$ cat src/rtl/alu_ctrl.sv
// alu_ctrl: queues ALU commands, drives one ALU op at a time and returns its result and flags.
module alu_ctrl #(
  parameter int FIFO_DEPTH = 2
) (
  input  logic       clk,
  input  logic       rst,
  input  logic       cmd_valid,
  output logic       cmd_ready,
  input  logic [2:0] cmd_a,
  input  logic [2:0] cmd_b,
  input  logic [2:0] cmd_s,
  input  logic       cmd_chain,
  output logic [2:0] alu_a,
  output logic [2:0] alu_b,
  output logic [2:0] alu_s,
  input  logic [2:0] alu_out,
  input  logic       alu_zero,
  input  logic       alu_cout,
  input  logic       alu_ovf,
  input  logic       alu_neg,
  output logic       res_valid,
  input  logic       res_ready,
  output logic [2:0] res_out,
  output logic [3:0] res_flags,
  output logic       ovf_sticky,
  input  logic       clr_sticky,
  output logic [7:0] op_count
);
  localparam int AW = $clog2(FIFO_DEPTH);
  typedef enum logic [1:0] {IDLE, DRIVE, CAPTURE, HOLD} state_t;
  state_t state, state_n;
  logic [9:0] mem [FIFO_DEPTH];
  logic [AW-1:0] wp, rp;
  logic [AW:0] cnt;
  logic push, pop, empty;
  logic [9:0] head;
  assign empty = cnt == '0;
  assign cmd_ready = cnt != (AW+1)'(FIFO_DEPTH);
  assign push = cmd_valid && cmd_ready;
  assign head = mem[rp];
  always_ff @(posedge clk or posedge rst)
    if (rst) state <= IDLE;
    else state <= state_n;
  always_comb begin
    state_n = state;
    pop = 1'b0;
    case (state)
      IDLE: begin
        pop = !empty;
        state_n = empty ? IDLE : DRIVE;
      end
      DRIVE: state_n = CAPTURE;
      CAPTURE: state_n = HOLD;
      HOLD: if (res_ready) begin
        pop = !empty;
        state_n = empty ? IDLE : DRIVE;
      end
      default: state_n = IDLE;
    endcase
  end
  always_ff @(posedge clk)
    if (push) mem[wp] <= {cmd_a, cmd_b, cmd_s, cmd_chain};
  // res_out doubles as the chain source: it always holds the latest capture
  always_ff @(posedge clk or posedge rst)
    if (rst) begin
      wp <= '0;
      rp <= '0;
      cnt <= '0;
      alu_a <= '0;
      alu_b <= '0;
      alu_s <= '0;
      res_valid <= 1'b0;
      res_out <= '0;
      res_flags <= '0;
      op_count <= '0;
      ovf_sticky <= 1'b0;
    end else begin
      wp <= wp + AW'(push);
      rp <= rp + AW'(pop);
      cnt <= cnt + (AW+1)'(push) - (AW+1)'(pop);
      if (pop) begin
        alu_a <= head[0] ? res_out : head[9:7];
        alu_b <= head[6:4];
        alu_s <= head[3:1];
      end
      if (state == CAPTURE) begin
        res_out <= alu_out;
        res_flags <= {alu_neg, alu_ovf, alu_cout, alu_zero};
        op_count <= op_count + 8'd1;
      end
      res_valid <= (state == CAPTURE) ? 1'b1 : (state == HOLD && res_ready) ? 1'b0 : res_valid;
      ovf_sticky <= (state == CAPTURE && alu_ovf) ? 1'b1 : clr_sticky ? 1'b0 : ovf_sticky;
    end
endmodule

$ cat config.mk
export PLATFORM = asap7
export DESIGN_NAME = alu_ctrl
export DESIGN_NICKNAME = d
export VERILOG_FILES = /design/src/rtl/alu_ctrl.sv
export SDC_FILE = /design/constraint.sdc
export NUM_CORES = 1
export LEC_CHECK = 0
export BUFFER_PORTS_ARGS = -buffer_cell BUFx2_ASAP7_75t_R
export CAP_MARGIN = 5
export CORE_MARGIN = 2.5
export CORE_UTILIZATION = 52
export CORNER = WC
export CTS_BUF_LIST = BUFx8_ASAP7_75t_R
export CTS_CLUSTER_DIAMETER = 25
export DETAILED_ROUTE_END_ITERATION = 16
export PLACE_DENSITY = 0.79
export SYNTH_ARGS = -nofsm -noshare
export SYNTH_HDL_FRONTEND = slang
export SYNTH_SLANG_ARGS = --single-unit
$ cat constraint.sdc
# times in ps, capacitances in fF
create_clock -name clk -period 350 [get_ports clk]
set_input_delay 70 -clock clk [delete_from_list [all_inputs] [get_ports clk]]
set_output_delay 70 -clock clk [all_outputs]
set_load 10 [all_outputs]
* After elaboration in Yosys (flattened, before gate mapping)
Memories as Yosys holds them, arrays and structs flattened.
Index checks and enable logic that the tools add are counted.
** Storage, ports and cells
- Bits in registers :: 32
- Bits in latches :: 0
- Memory bits (writable) :: 20
- ROM bits :: 0
- Input port bits :: 22
- Output and inout bits :: 27
- Logic and storage cells :: 43
- Memories kept :: 1
** Cells by class
- Add/sub/neg operators :: 5
- $mul :: 0
- Div/mod/pow operators :: 0
- Order comparisons :: 0
- Equality and inequality tests :: 5
- Shift operators :: 0
- Muxes and demuxes :: 12
- Bitwise gates (word level) :: 0
- Reduce and logical (&&, ||, !) cells :: 8
** Memories
- mem :: words 2, width 10, rd ports 1, clocked after Yosys merged registers in 0, write ports 1, line 32 : logic [9:0] mem [FIFO_DEPTH];
** Operator list (count)
- adder 8 x 1 -> 8 bit (second input constant) :: 1
- two-way mux 1 bit :: 8
- one-hot mux 2 bit (4 select lines) :: 1
- == test 2 bit (second input constant) :: 2
- logical NOT 2 bit :: 2
- != test 2 bit (second input constant) :: 2
- nonzero test 2 bit :: 2
- logical AND 1 bit :: 3
- two-way mux 3 bit :: 1
- adder 1 bit :: 2
- adder 2 x 1 -> 2 bit :: 1
- == test 2 x 1 -> 1 bit (second input constant) :: 1
- two-way mux 2 bit :: 1
- one-hot mux 1 bit (2 select lines) :: 1
- subtractor 2 x 1 -> 2 bit :: 1
- logical NOT 1 bit :: 1

* Logic depth before layout (Yosys ltp)
Gate-level depths: netlist (run 1).
- Depth after elaboration :: 5
- Depth in mapped cells :: 6
- Gate-level depth less buffers :: 4

* Worst setup path before layout (run 1)
OpenSTA, ideal clock, no wires.
- Kind :: register to register
- Start :: reg state[0]
- End :: reg op_count[7]
- Library setup time :: 41.9 ps
- Arrival time :: 318.9 ps
- Required time :: 308.1 ps
- Setup slack :: -10.8 ps
- Stages on the path, launching flop included :: 5
- Path buffers :: 0
- Period minus slack after synthesis :: 360.8 ps
- Cell sequence :: DFFASRHQNx1 > INVx2 > OR5x1 > OR5x1 > XNOR2x1
** On the way
- Word-level cells in the longest chain between the ends :: 1
** RTL lines
- from (decl) :: line 31 : state_t state, state_n;
- from (signal assigned) :: line 43 : else state <= state_n;
- == test 2 bit :: line 86 : if (state == CAPTURE) begin
- to (signal assigned) :: line 89 : op_count <= op_count + 8'd1;
- to (decl) :: line 27 : output logic [7:0] op_count
No other way between the ends.
A chain may end at the register's enable or synchronous reset.

* Worst setup path after layout (run 1)
- Start :: reg cnt[0]
- End :: out cmd_ready
** On the way
- Word-level cells in the longest chain between the ends :: 1
** RTL lines
- from (decl) :: line 34 : logic [AW:0] cnt;
- from (signal assigned) :: line 80 : cnt <= cnt + (AW+1)'(push) - (AW+1)'(pop);
- != test 2 bit :: line 38 : assign cmd_ready = cnt != (AW+1)'(FIFO_DEPTH);
- to (decl) :: line 8 : output logic cmd_ready,
No other way between the ends.

==> results of run 1 <==
Yosys cell counts:
library cell / n / area share, %
OA211x2: 4 / 1.3
AOI22x1: 1 / 0.42
OR4x1: 1 / 0.29
AO32x1: 2 / 0.67
AND3x1: 9 / 2.3
AO21x1: 34 / 8.6
NAND2x1: 22 / 5.5
XNOR2x1: 2 / 1.0
DFFHQNx1: 20 / 17
AO211x2: 1 / 0.67
INVx2: 1 / 0.17
INVx1: 37 / 4.7
OAI21x1: 1 / 0.34
OR3x1: 3 / 0.76
OA21x2: 24 / 7.1
NOR2x1: 9 / 2.3
BUFx2: 13 / 2.7
OR5x1: 2 / 0.67
AOI21x1: 7 / 2.4
AND2x2: 8 / 2.0
XNOR2x2: 7 / 3.2
DFFASRHQNx1: 32 / 35
XOR2x2: 1 / 0.46
BUFx6f: 1 / 0.42
TIEHIx1: 1 / 0.13
OR2x2: 1 / 0.25
metrics by stage:
step / hold slack (ps) / cells / worst slack (ps)
after floorplan: 80.9 / 275 / -10.8
after global placement: 84.5 / 383 / 19.2
after detailed placement: 86.7 / 383 / 13.0
after CTS: 31.9 / 394 / 3.45
after global routing: 29.6 / 396 / 0.430
final: 31.7 / 396 / 7.13
power groups by stage:
| stage | Combinational [mW] | Clock, mW | Sequential [mW] |
|---|---|---|---|
| after global routing | 0.513 | 0.0951 | 0.298 |
| after CTS | 0.485 | 0.0906 | 0.295 |
| after detailed placement | 0.474 | 0 | 0.301 |
| final | 0.489 | 0.0897 | 0.293 |
| after global placement | 0.470 | 0 | 0.300 |
| after floorplan | 0.410 | 0 | 0.287 |
worst reg2reg max path, stage by stage (launching register included):
cell and delay, ps:
DFFASRHQNx1 101, BUFx2 46, INVx1 20, BUFx2 34, AND3x1 47, AND3x1 42, AO21x1 25
metal layers:
metal | GRT usage, % | vias to the layer above
M1 | - | 935
M2 | 9.48 | 1237
M3 | 9.10 | 123
M4 | 2.07 | 39
M5 | 2.45 | 0
M6 | 0 | 0
M7 | 0 | -
cell type report:
class                   instances  area (um2)
flip-flops and latches         52        18.0
fillers                       359        20.1
multi-input cells             139        14.0
clock inverters                 2       0.117
repair buffers                 69        5.41
tie cells                      32        1.40
well taps                      58        1.69
clock buffers                   6        1.05
inverters                      38        1.69
registers in the layout (all words and copies together) (netlist names):
register and count:
wp 1, ovf_sticky 1, cnt 2, res_flags 4, alu_a 3, res_out 3, state 2, alu_s 3
res_valid 1, mem 20, op_count 8, alu_b 3, rp 1
repair_timing:
action / in CTS / in global routing
gates resized for setup: 5 / 6
setup buffers: 3 / 2
setup endpoints to repair: 3 / 11
worst paths after layout:
check	startpoint	end	slack, ps
setup / recovery	cnt[0]$_DFF_PP0_	cmd_ready	7
hold / removal	cmd_a[1]	mem[0][8]$_DFFE_PP_	32
setup reg to reg	cnt[0]$_DFF_PP0_	cnt[1]$_DFF_PP0_	8
hold reg to reg	alu_b[0]$_DFFE_PP0P_	alu_b[0]$_DFFE_PP0P_	86
max in group asynchronous	rst	res_out[2]$_DFFE_PP0P_	251
min in group asynchronous	rst	alu_a[2]$_DFFE_PP0P_	51
kinds of logic (layout without fill, tap and decap cells):
group / count (synthesis) / after routing / share of synthesized area (%)
compound gates: 74 / 74 / 21.4
simple gates: 55 / 55 / 14.1
flops: 52 / 52 / 51.7
buf+inv: 52 / 115 / 7.98
xor+xnor: 10 / 10 / 4.70
other cells: 1 / 32 / 0.126
==> insert_results.sql, run 1 <==
INSERT INTO impl_metrics (metric_group, metric, value, unit) VALUES
('run_status', 'run_status', 'finished clean', ''),
('power_and_ir_drop', 'leakagePower', '418', 'nW'),
('power_and_ir_drop', 'cell_internal_power_dissipation', '0.505', 'mW'),
('worst_setup_path', 'path_delay_family', 'flip-flops', ''),
('timing', 'post_route_minimum_period', '343', 'ps'),
('clocking', 'num_cts_buffers', '5', ''),
('floorplan', 'fp-row-count', '29', ''),
('cells_and_area', 'fraction_of_final_layout_cells_with_drive_strength_greater_than_1', '37.0', '%'),
('worst_setup_path', 'critical_path_cell_count', '3', ''),
('timing', 'slew-limit-headroom', '33.8', '%'),
('floorplan', 'die_h', '13.2', 'um'),
('power_and_ir_drop', 'power_frac_seq', '33.6', '%'),
('yosys', 'synth-warning-count', '1', ''),
('worst_setup_path', 'cp-end-kind', 'output port', ''),
('worst_setup_path', 'timing.critical_path.buf_inv', '2', ''),
('floorplan', 'top_level_ports', '49', ''),
('power_and_ir_drop', 'netSwitchingPower', '0.367', 'mW'),
('power_and_ir_drop', 'max-vdd-ir-drop', '5.69', 'mV'),
('cells_and_area', 'antenna-diode-count', '0', ''),
('worst_setup_path', 'critical_path.max_stage_delay', '101', 'ps'),
('worst_setup_path', 'worst-setup-path-type', 'reg -> out', ''),
('power_and_ir_drop', 'power_total', '0.872', 'mW'),
('drt', 'number_of_design_rule_violations_left_after_detail_routing', '0', ''),
('worst_setup_path', 'critical_path.max_fanout', '3', ''),
('floorplan', 'die_width', '13.2', 'um'),
('cells_and_area', 'final_area', '43.3', 'um2'),
('cells_and_area', 'finish.utilization', '68.2', '%'),
('clocking', 'clk_root_buffer_cell', 'BUFx8', ''),
('global_route', 'overflow', '0', ''),
('clocking', 'tritoncts_num_sinks', '52', ''),
('cells_and_area', 'layout_commonest_cell', 'BUFx2', ''),
('global_route', 'first_global_vias', '2191', ''),
('yosys', 'synthesis_stage_register_bit_count', '52', ''),
('timing', 'finalHoldViolations', '0', ''),
('drt', 'drtIter0Drc', '74', ''),
('yosys', 'yosysUniqueCellTypes', '26', ''),
('drt', 'route.detailed.wl_per_inst', '1.67', 'um'),
('timing', 'grt_setup_unrepaired', 'no', ''),
('yosys', 'synth_sequential_area_ratio', '51.7', '%'),
('floorplan', 'floorplan.die_area', '174', 'um2'),
('clocking', 'clkLatencyLatePin', '70', 'ps'),
('cells_and_area', 'number_of_nets_in_the_finished_design', '359', ''),
('drt', 'detail_route.wirelength.m2', '242', 'um'),
('worst_setup_path', 'critPathSlowestCell', 'DFFASRHQNx1', ''),
('placed_design', 'detailedPlacementHpwl', '517', 'um'),
('clocking', 'clock_tree.htree_level_count', '2', ''),
('cells_and_area', 'layout_common_cells', 'BUFx2 (59), INVx1 (36), AO21x1 (34), DFFASRHQNx1 (32), TIEHIx1 (32)', ''),
('timing', 'fin_tns_setup', '0', 'ps'),
('yosys', 'post_syn_instances', '244', ''),
('global_route', 'grt_max_degree', '33', ''),
('power_and_ir_drop', 'combPwrFrac', '56.1', '%'),
('drt', 'dr_total_vias', '2334', ''),
('drt', 'm3WireLength', '313', 'um'),
('flow_run', 'cap_viol_max_count', '0', ''),
('timing', 'achievable-frequency', '2.92', 'GHz'),
('timing', 'finalMaxSlewViolations', '0', ''),
('timing', 'maximum_clock_skew_at_final_layout', '4.00', 'ps'),
('placed_design', 'buffer_ports.inserted', '48', ''),
('worst_setup_path', 'cp_data_arrival_time', '273', 'ps'),
('power_and_ir_drop', 'switching_share', '42.0', '%'),
('worst_setup_path', 'data_required_time_of_the_worst_path', '280', 'ps'),
('timing', 'setup_viol', '0', ''),
('worst_hold_path', 'worst_hold_path_type', 'in -> reg', ''),
('drt', 'drt_wl_total', '660', 'um'),
('placed_design', 'place_area', '41.5', 'um2'),
('drt', 'top_layer', 'M5', ''),
('timing', 'post-route-period-util', '98.0', '%'),
('global_route', 'total_global_route_track_usage', '4.72', '%'),
('clocking', 'ctsLongestPathBuffers', '2', ''),
('worst_setup_path', 'startpoint_type_of_the_worst_setup_path', 'register', ''),
('drt', 'antenna_nets_post_route', '0', '');
Note: power is estimated with default switching activity, not from simulation.
==> inputs of run 2 (changes only) <==
--- a/config.mk
+++ b/config.mk
@@ -8,7 +8,7 @@
 export BUFFER_PORTS_ARGS = -buffer_cell BUFx2_ASAP7_75t_R
 export CAP_MARGIN = 5
 export CORE_MARGIN = 2.5
-export CORE_UTILIZATION = 52
+export CORE_UTILIZATION = 54
 export CORNER = WC
 export CTS_BUF_LIST = BUFx8_ASAP7_75t_R
 export CTS_CLUSTER_DIAMETER = 25
==> constraint.sdc (replaced) <==
# times in ps, capacitances in fF
create_clock -name clk -period 450 [get_ports clk]
set_input_delay 90 -clock clk [delete_from_list [all_inputs] [get_ports clk]]
set_output_delay 90 -clock clk [all_outputs]
set_load 10 [all_outputs]
==> run 2 against run 1 <==
Compared with the run above:
- sequential power shrank 20%
- critical path depth shrank 1
- non-clock buffer count shrank 16
- cell area shrank 3.8%
- utilization grew 1.2 points
- sequential cell count is the same
- global-route usage shrank 0.24 points
- hold slack gained 20 ps
- critical path type unchanged
- critical endpoint unchanged
==> insert_results.sql, run 2 (synthesized netlist as in run 1, its figures left out) <==
INSERT INTO impl_metrics (metric_group, metric, value, unit) VALUES
('cells_and_area', 'area.growth.synth_to_final', '19.9', '%'),
('drt', 'drt_wl_total', '610', 'um'),
('drt', 'number_of_design_rule_violations_left_after_detail_routing', '0', ''),
('worst_setup_path', 'cp-end-kind', 'output port', ''),
('clocking', 'clk_slew_on_worst_s_h_paths', '26', 'ps'),
('cells_and_area', 'top_register', 'mem', ''),
('worst_setup_path', 'critical_path.max_fanout', '7', ''),
('floorplan', 'fp-row-count', '28', ''),
('clocking', 'clkLatencyLatePin', '69', 'ps'),
('global_route', 'first_global_vias', '2014', ''),
('timing', 'finalHoldWorstSlack', '51.6', 'ps'),
('floorplan', 'floorplan.die_area', '169', 'um2'),
('power_and_ir_drop', 'leakagePower', '387', 'nW'),
('placed_design', 'buffer_ports.inserted', '48', ''),
('worst_setup_path', 'startpoint_type_of_the_worst_setup_path', 'register', ''),
('flow_run', 'cap_viol_max_count', '0', ''),
('global_route', 'total_global_route_track_usage', '4.49', '%'),
('timing', 'slew-limit-headroom', '34.7', '%'),
('clocking', 'cts_hold_buffers', '0', ''),
('cells_and_area', 'registers_with_the_most_flip_flops', 'mem x20, op_count x8, res_flags x4', ''),
('floorplan', 'initial_core_util', '57.9', '%'),
('drt', 'drtIter0Drc', '46', ''),
('worst_setup_path', 'data_required_time_of_the_worst_path', '360', 'ps'),
('cells_and_area', 'antenna-diode-count', '0', ''),
('worst_setup_path', 'worst-setup-path-type', 'reg -> out', ''),
('floorplan', 'core', '60.0', 'um2'),
('timing', 'setup_viol', '0', ''),
('timing', 'maximum_clock_skew_at_final_layout', '3.40', 'ps'),
('placed_design', 'place_congestion', '0.533', ''),
('power_and_ir_drop', 'power_total', '0.651', 'mW'),
('timing', 'finalHoldViolations', '0', ''),
('timing', 'setup_ws', '66.6', 'ps'),
('timing', 'grt_setup_unrepaired', 'no', ''),
('cells_and_area', 'number_of_nets_in_the_finished_design', '343', ''),
('worst_hold_path', 'worst_hold_path_type', 'in -> reg', ''),
('timing', 'achievable-frequency', '2.61', 'GHz'),
('placed_design', 'detailedPlacementHpwl', '478', 'um'),
('power_and_ir_drop', 'power.density', '15600', 'nW/um2'),
('floorplan', 'top_level_ports', '49', ''),
('timing', 'post_route_minimum_period', '383', 'ps'),
('cells_and_area', 'final-instance-count-excl-fill', '378', ''),
('drt', 'dr_total_vias', '2237', ''),
('floorplan', 'die_h', '13.0', 'um'),
('clocking', 'ctsLongestPathBuffers', '2', ''),
('clocking', 'clk_root_buffer_cell', 'BUFx8', ''),
('cells_and_area', 'largest_reg_flops', '20', ''),
('drt', 'detail_route.first_pass.iterations', '4', ''),
('global_route', 'grt_first_pass_wirelength', '978', 'um'),
('floorplan', 'die_width', '13.0', 'um'),
('worst_setup_path', 'cp_data_arrival_time', '293', 'ps'),
('global_route', 'overflow', '0', ''),
('placed_design', 'pre_cts_slack', '80.4', 'ps'),
('global_route', 'grt_max_degree', '33', ''),
('clocking', 'cts.repair.resized', '0', ''),
('clocking', 'number_of_buffers_inserted_by_post_cts_setup_repair', '0', ''),
('clocking', 'cts_tree', 'done', ''),
('timing', 'post-route-period-util', '85.2', '%'),
('timing', 'max_slew.worst_pin.slew', '209', 'ps'),
('clocking', 'num_cts_buffers', '5', ''),
('clocking', 'clock_tree.htree_level_count', '2', ''),
('power_and_ir_drop', 'max-vdd-ir-drop', '3.82', 'mV'),
('cells_and_area', 'layout_common_cells', 'BUFx2 (53), INVx1 (38), AO21x1 (34), DFFASRHQNx1 (32), TIEHIx1 (32)', ''),
('cells_and_area', 'layout_commonest_cell', 'BUFx2', ''),
('timing', 'fin_tns_setup', '0', 'ps'),
('drt', 'route.detailed.wl_per_inst', '1.61', 'um'),
('clocking', 'tritoncts_num_sinks', '52', ''),
('drt', 'drt-vias-per-instance', '5.92', ''),
('placed_design', 'placed_cells_incl_taps', '370', ''),
('run_status', 'run_status', 'finished clean', ''),
('drt', 'antenna_nets_post_route', '0', ''),
('cells_and_area', 'fraction_of_final_layout_cells_with_drive_strength_greater_than_1', '33.2', '%'),
('timing', 'finalMaxSlewViolations', '0', '');
-- run 2: final timing paths --
| kind | from | endpoint | slack, ps | depth (start not counted) |
|---|---|---|---|---|
| max | cnt[0]$_DFF_PP0_ | cmd_ready | 67 | 2 |
| min | clr_sticky | ovf_sticky$_DFFE_PP0P_ | 52 | 3 |
| max reg2reg | state[1]$_DFFE_PP0P_ | op_count[7]$_DFFE_PP0P_ | 84 | 3 |
| min reg2reg | alu_b[0]$_DFFE_PP0P_ | alu_b[0]$_DFFE_PP0P_ | 83 | 1 |
| max in group asynchronous | rst | res_valid$_DFFE_PP0P_ | 332 | 2 |
| min in group asynchronous | rst | alu_a[2]$_DFFE_PP0P_ | 71 | 2 |
-- run 2: through the flow --
stage | util [%] | instance area, um2
final | 69.4 | 41.6
after global routing | 69.4 | 41.6
after CTS | 69.4 | 41.6
after detailed placement | 67.5 | 40.5
after global placement | 67.5 | 40.5
after floorplan | - | 36.1
-- run 2: cell type report --
type	instances	area (um2)
multi-input combinational	139	14.0
fill	366	18.4
tie	32	1.40
inverter	38	1.69
clock inverter	2	0.0875
timing repair buffer	53	3.86
tap	56	1.63
clock buffer	6	1.05
sequential	52	18.0
-- run 2: metal layers --
metal	vias to the layer above	track usage (%)	wire length, um
M1	901	-	-
M2	1180	9.62	220
M3	119	7.82	266
M4	35	2.72	80
M5	2	2.02	42
M6	0	0	0
M7	-	0	0
-- run 2: critical path, cell delays in order (launching register included) --
cell and delay (ps):
DFFASRHQNx1 128, NAND2x1 31, BUFx2 64
-- run 2: power by group --
group | switching [mW] | internal [mW] | leakage (nW)
Combinational | 0.204 | 0.145 | 224
Sequential | 0.0410 | 0.193 | 143
Clock | 0.0318 | 0.0361 | 20.5
==> inputs of run 3 (changes only) <==
--- a/config.mk
+++ b/config.mk
@@ -11,9 +11,8 @@
 export CORE_UTILIZATION = 54
 export CORNER = WC
 export CTS_BUF_LIST = BUFx8_ASAP7_75t_R
-export CTS_CLUSTER_DIAMETER = 25
 export DETAILED_ROUTE_END_ITERATION = 16
-export PLACE_DENSITY = 0.79
+export PLACE_DENSITY = 0.82
 export SYNTH_ARGS = -nofsm -noshare
 export SYNTH_HDL_FRONTEND = slang
 export SYNTH_SLANG_ARGS = --single-unit
==> run 3 against run 2 <==
Compared with the run above:
- hold slack better by 0.92 ps
- utilization unchanged
- register-to-register slack worse by 6 ps
- first-iteration DRC count down 8.7%
- sequential share of layout area unchanged
- final cell count unchanged
- fmax down 1.1%
- worst setup slack worse by 4.1 ps
- clock power about the same
- count of clock-buffer cells in the layout unchanged
- sequential power about the same
- largest power group unchanged
==> insert_results.sql, run 3 (synthesized netlist as in run 1, its figures left out) <==
INSERT INTO impl_metrics (metric_group, metric, value, unit) VALUES
('worst_setup_path', 'r2r_setup_slack', '78', 'ps'),
('drt', 'route.detailed.wl_per_inst', '1.67', 'um'),
('cells_and_area', 'number_of_nets_in_the_finished_design', '343', ''),
('worst_setup_path', 'cp_data_arrival_time', '298', 'ps'),
('timing', 'max_slew.worst_pin.slew', '206', 'ps'),
('drt', 'antenna_nets_post_route', '0', ''),
('floorplan', 'initial_core_util', '57.9', '%'),
('worst_hold_path', 'worst_hold_path_type', 'in -> reg', ''),
('timing', 'post-route-period-util', '86.1', '%'),
('placed_design', 'buffer_ports.inserted', '48', ''),
('clocking', 'clock_tree.htree_level_count', '2', ''),
('placed_design', 'placed_cells_incl_taps', '370', ''),
('drt', 'number_of_design_rule_violations_left_after_detail_routing', '0', ''),
('timing', 'achievable-frequency', '2.58', 'GHz'),
('cells_and_area', 'fraction_of_final_layout_cells_with_drive_strength_greater_than_1', '33.2', '%'),
('worst_setup_path', 'cp-end-kind', 'output port', ''),
('timing', 'finalHoldViolations', '0', ''),
('clocking', 'clk_slew_on_worst_s_h_paths', '26', 'ps'),
('timing', 'finalMaxSlewViolations', '0', ''),
('clocking', 'ctsLongestPathBuffers', '2', ''),
('cells_and_area', 'registers_with_the_most_flip_flops', 'mem x20, op_count x8, res_flags x4', ''),
('run_status', 'run_status', 'finished clean', ''),
('floorplan', 'die_h', '13.0', 'um'),
('power_and_ir_drop', 'power.density', '15700', 'nW/um2'),
('drt', 'drtIter0Drc', '42', ''),
('worst_setup_path', 'worst-setup-path-type', 'reg -> out', ''),
('clocking', 'number_of_buffers_inserted_by_post_cts_setup_repair', '0', ''),
('flow_run', 'cap_viol_max_count', '0', ''),
('floorplan', 'die_width', '13.0', 'um'),
('power_and_ir_drop', 'leakagePower', '387', 'nW'),
('cells_and_area', 'seqCellArea', '18.0', 'um2'),
('worst_setup_path', 'r2r_start', 'state[1]$_DFFE_PP0P_', ''),
('placed_design', 'place_congestion', '0.530', ''),
('drt', 'dr_total_vias', '2245', ''),
('clocking', 'clk_root_buffer_cell', 'BUFx8', ''),
('global_route', 'grt_max_degree', '33', ''),
('cells_and_area', 'layout_common_cells', 'BUFx2 (53), INVx1 (38), AO21x1 (34), DFFASRHQNx1 (32), TIEHIx1 (32)', ''),
('drt', 'drt_wl_total', '631', 'um'),
('cells_and_area', 'largest_reg_flops', '20', ''),
('cells_and_area', 'finish.utilization', '69.4', '%'),
('cells_and_area', 'layout_commonest_cell', 'BUFx2', ''),
('cells_and_area', 'final-instance-count-excl-fill', '378', ''),
('cells_and_area', 'nFillCells', '347', ''),
('worst_setup_path', 'data_required_time_of_the_worst_path', '360', 'ps'),
('floorplan', 'fp-row-count', '28', ''),
('clocking', 'cts_hold_buffers', '0', ''),
('floorplan', 'core', '60.0', 'um2'),
('power_and_ir_drop', 'max-vdd-ir-drop', '3.55', 'mV'),
('clocking', 'num_cts_buffers', '5', ''),
('timing', 'fin_tns_setup', '0', 'ps'),
('cells_and_area', 'area.growth.synth_to_final', '19.9', '%'),
('clocking', 'tritoncts_num_sinks', '52', ''),
('placed_design', 'detailedPlacementHpwl', '497', 'um'),
('clocking', 'cts_tree', 'done', ''),
('timing', 'setup_viol', '0', ''),
('global_route', 'overflow', '0', ''),
('drt', 'drt-vias-per-instance', '5.94', ''),
('worst_setup_path', 'startpoint_type_of_the_worst_setup_path', 'register', ''),
('timing', 'maximum_clock_skew_at_final_layout', '3.65', 'ps'),
('cells_and_area', 'top_register', 'mem', ''),
('worst_setup_path', 'critical_path.max_fanout', '4', ''),
('cells_and_area', 'antenna-diode-count', '0', ''),
('floorplan', 'top_level_ports', '49', ''),
('drt', 'm3WireLength', '286', 'um'),
('drt', 'detail_route.first_pass.iterations', '2', ''),
('clocking', 'clkLatencyLatePin', '69', 'ps'),
('worst_setup_path', 'rr_endpoint', 'op_count[7]$_DFFE_PP0P_', ''),
('worst_setup_path', 'ff2ff_path_depth', '3', ''),
('worst_hold_path', 'holdPathEnd', 'res_flags[1]$_DFFE_PP0P_', ''),
('timing', 'post_route_minimum_period', '388', 'ps'),
('drt', 'm4_wire_len', '74', 'um'),
('worst_hold_path', 'whs_path_depth', '2', ''),
('worst_hold_path', 'min_from', 'alu_cout', ''),
('timing', 'grt_setup_unrepaired', 'no', ''),
('floorplan', 'floorplan.die_area', '169', 'um2'),
('cells_and_area', 'area_occupied_by_multi_input_gates', '14.0', 'um2'),
('global_route', 'total_global_route_track_usage', '4.60', '%'),
('drt', 'detail_route.wirelength.m2', '224', 'um'),
('global_route', 'first_global_vias', '2081', ''),
('timing', 'slew-limit-headroom', '35.7', '%'),
('power_and_ir_drop', 'power_total', '0.653', 'mW'),
('clocking', 'cts.repair.resized', '0', ''),
('global_route', 'grt_first_pass_wirelength', '1.00', 'mm');
==> run 3: cell counts in the layout (fill, tap and decap cells not counted) <==
No cell type changed its count.
==> run 3: per-stage QoR <==
step	hold slack, ps	worst slack [ps]	area [um2]
floorplan	80.9	89.2	36.1
global placement	84.8	84.1	40.5
detailed placement	85.2	78.4	40.5
CTS	52.2	62.0	41.6
global route	51.6	56.6	41.6
finish	52.6	62.5	41.6
==> run 3: routing by layer <==
| metal | vias to the layer above | share of wire, % | global-route usage [%] |
|---|---|---|---|
| M1 | 903 | - | - |
| M2 | 1189 | 35 | 9.39 |
| M3 | 114 | 45 | 8.51 |
| M4 | 37 | 12 | 2.38 |
| M5 | 2 | 7.1 | 2.38 |
| M6 | 0 | 0 | 0 |
| M7 | - | 0 | 0 |
==> run 3: area by class of cell <==
class                      instances  area share, %
sequential                        52           43.1
multi-input combinational        139           33.5
timing repair buffer              53           9.28
inverter                          38           4.06
tap                               56           3.92
tie                               32           3.36
clock buffer                       6           2.52
clock inverter                     2          0.210
==> run 3: worst max path at each step <==
stage          cells after the start  slack [ps]            startpoint                 endpoint
6_report                           3          62      cnt[1]$_DFF_PP0_                cmd_ready
5_1_grt                            3          57      cnt[1]$_DFF_PP0_                cmd_ready
3_3_place_gp                       3          84  state[1]$_DFFE_PP0P_  op_count[7]$_DFFE_PP0P_
2_1_floorplan                      4          89  state[0]$_DFFE_PP0P_  op_count[7]$_DFFE_PP0P_
4_1_cts                            3          62      cnt[1]$_DFF_PP0_                cmd_ready
3_5_place_dp                       3          78  state[1]$_DFFE_PP0P_  op_count[7]$_DFFE_PP0P_
==> run 3: power by group <==
part	internal, mW	switching [mW]
Combinational	0.145	0.204
Clock	0.0361	0.0319
Sequential	0.193	0.0416
==> run 3: worst max-delay path: stages, from the launching register on <==
cell and delay, ps:
DFFASRHQNx1 101, INVx1 35, NAND2x1 27, BUFx2 64
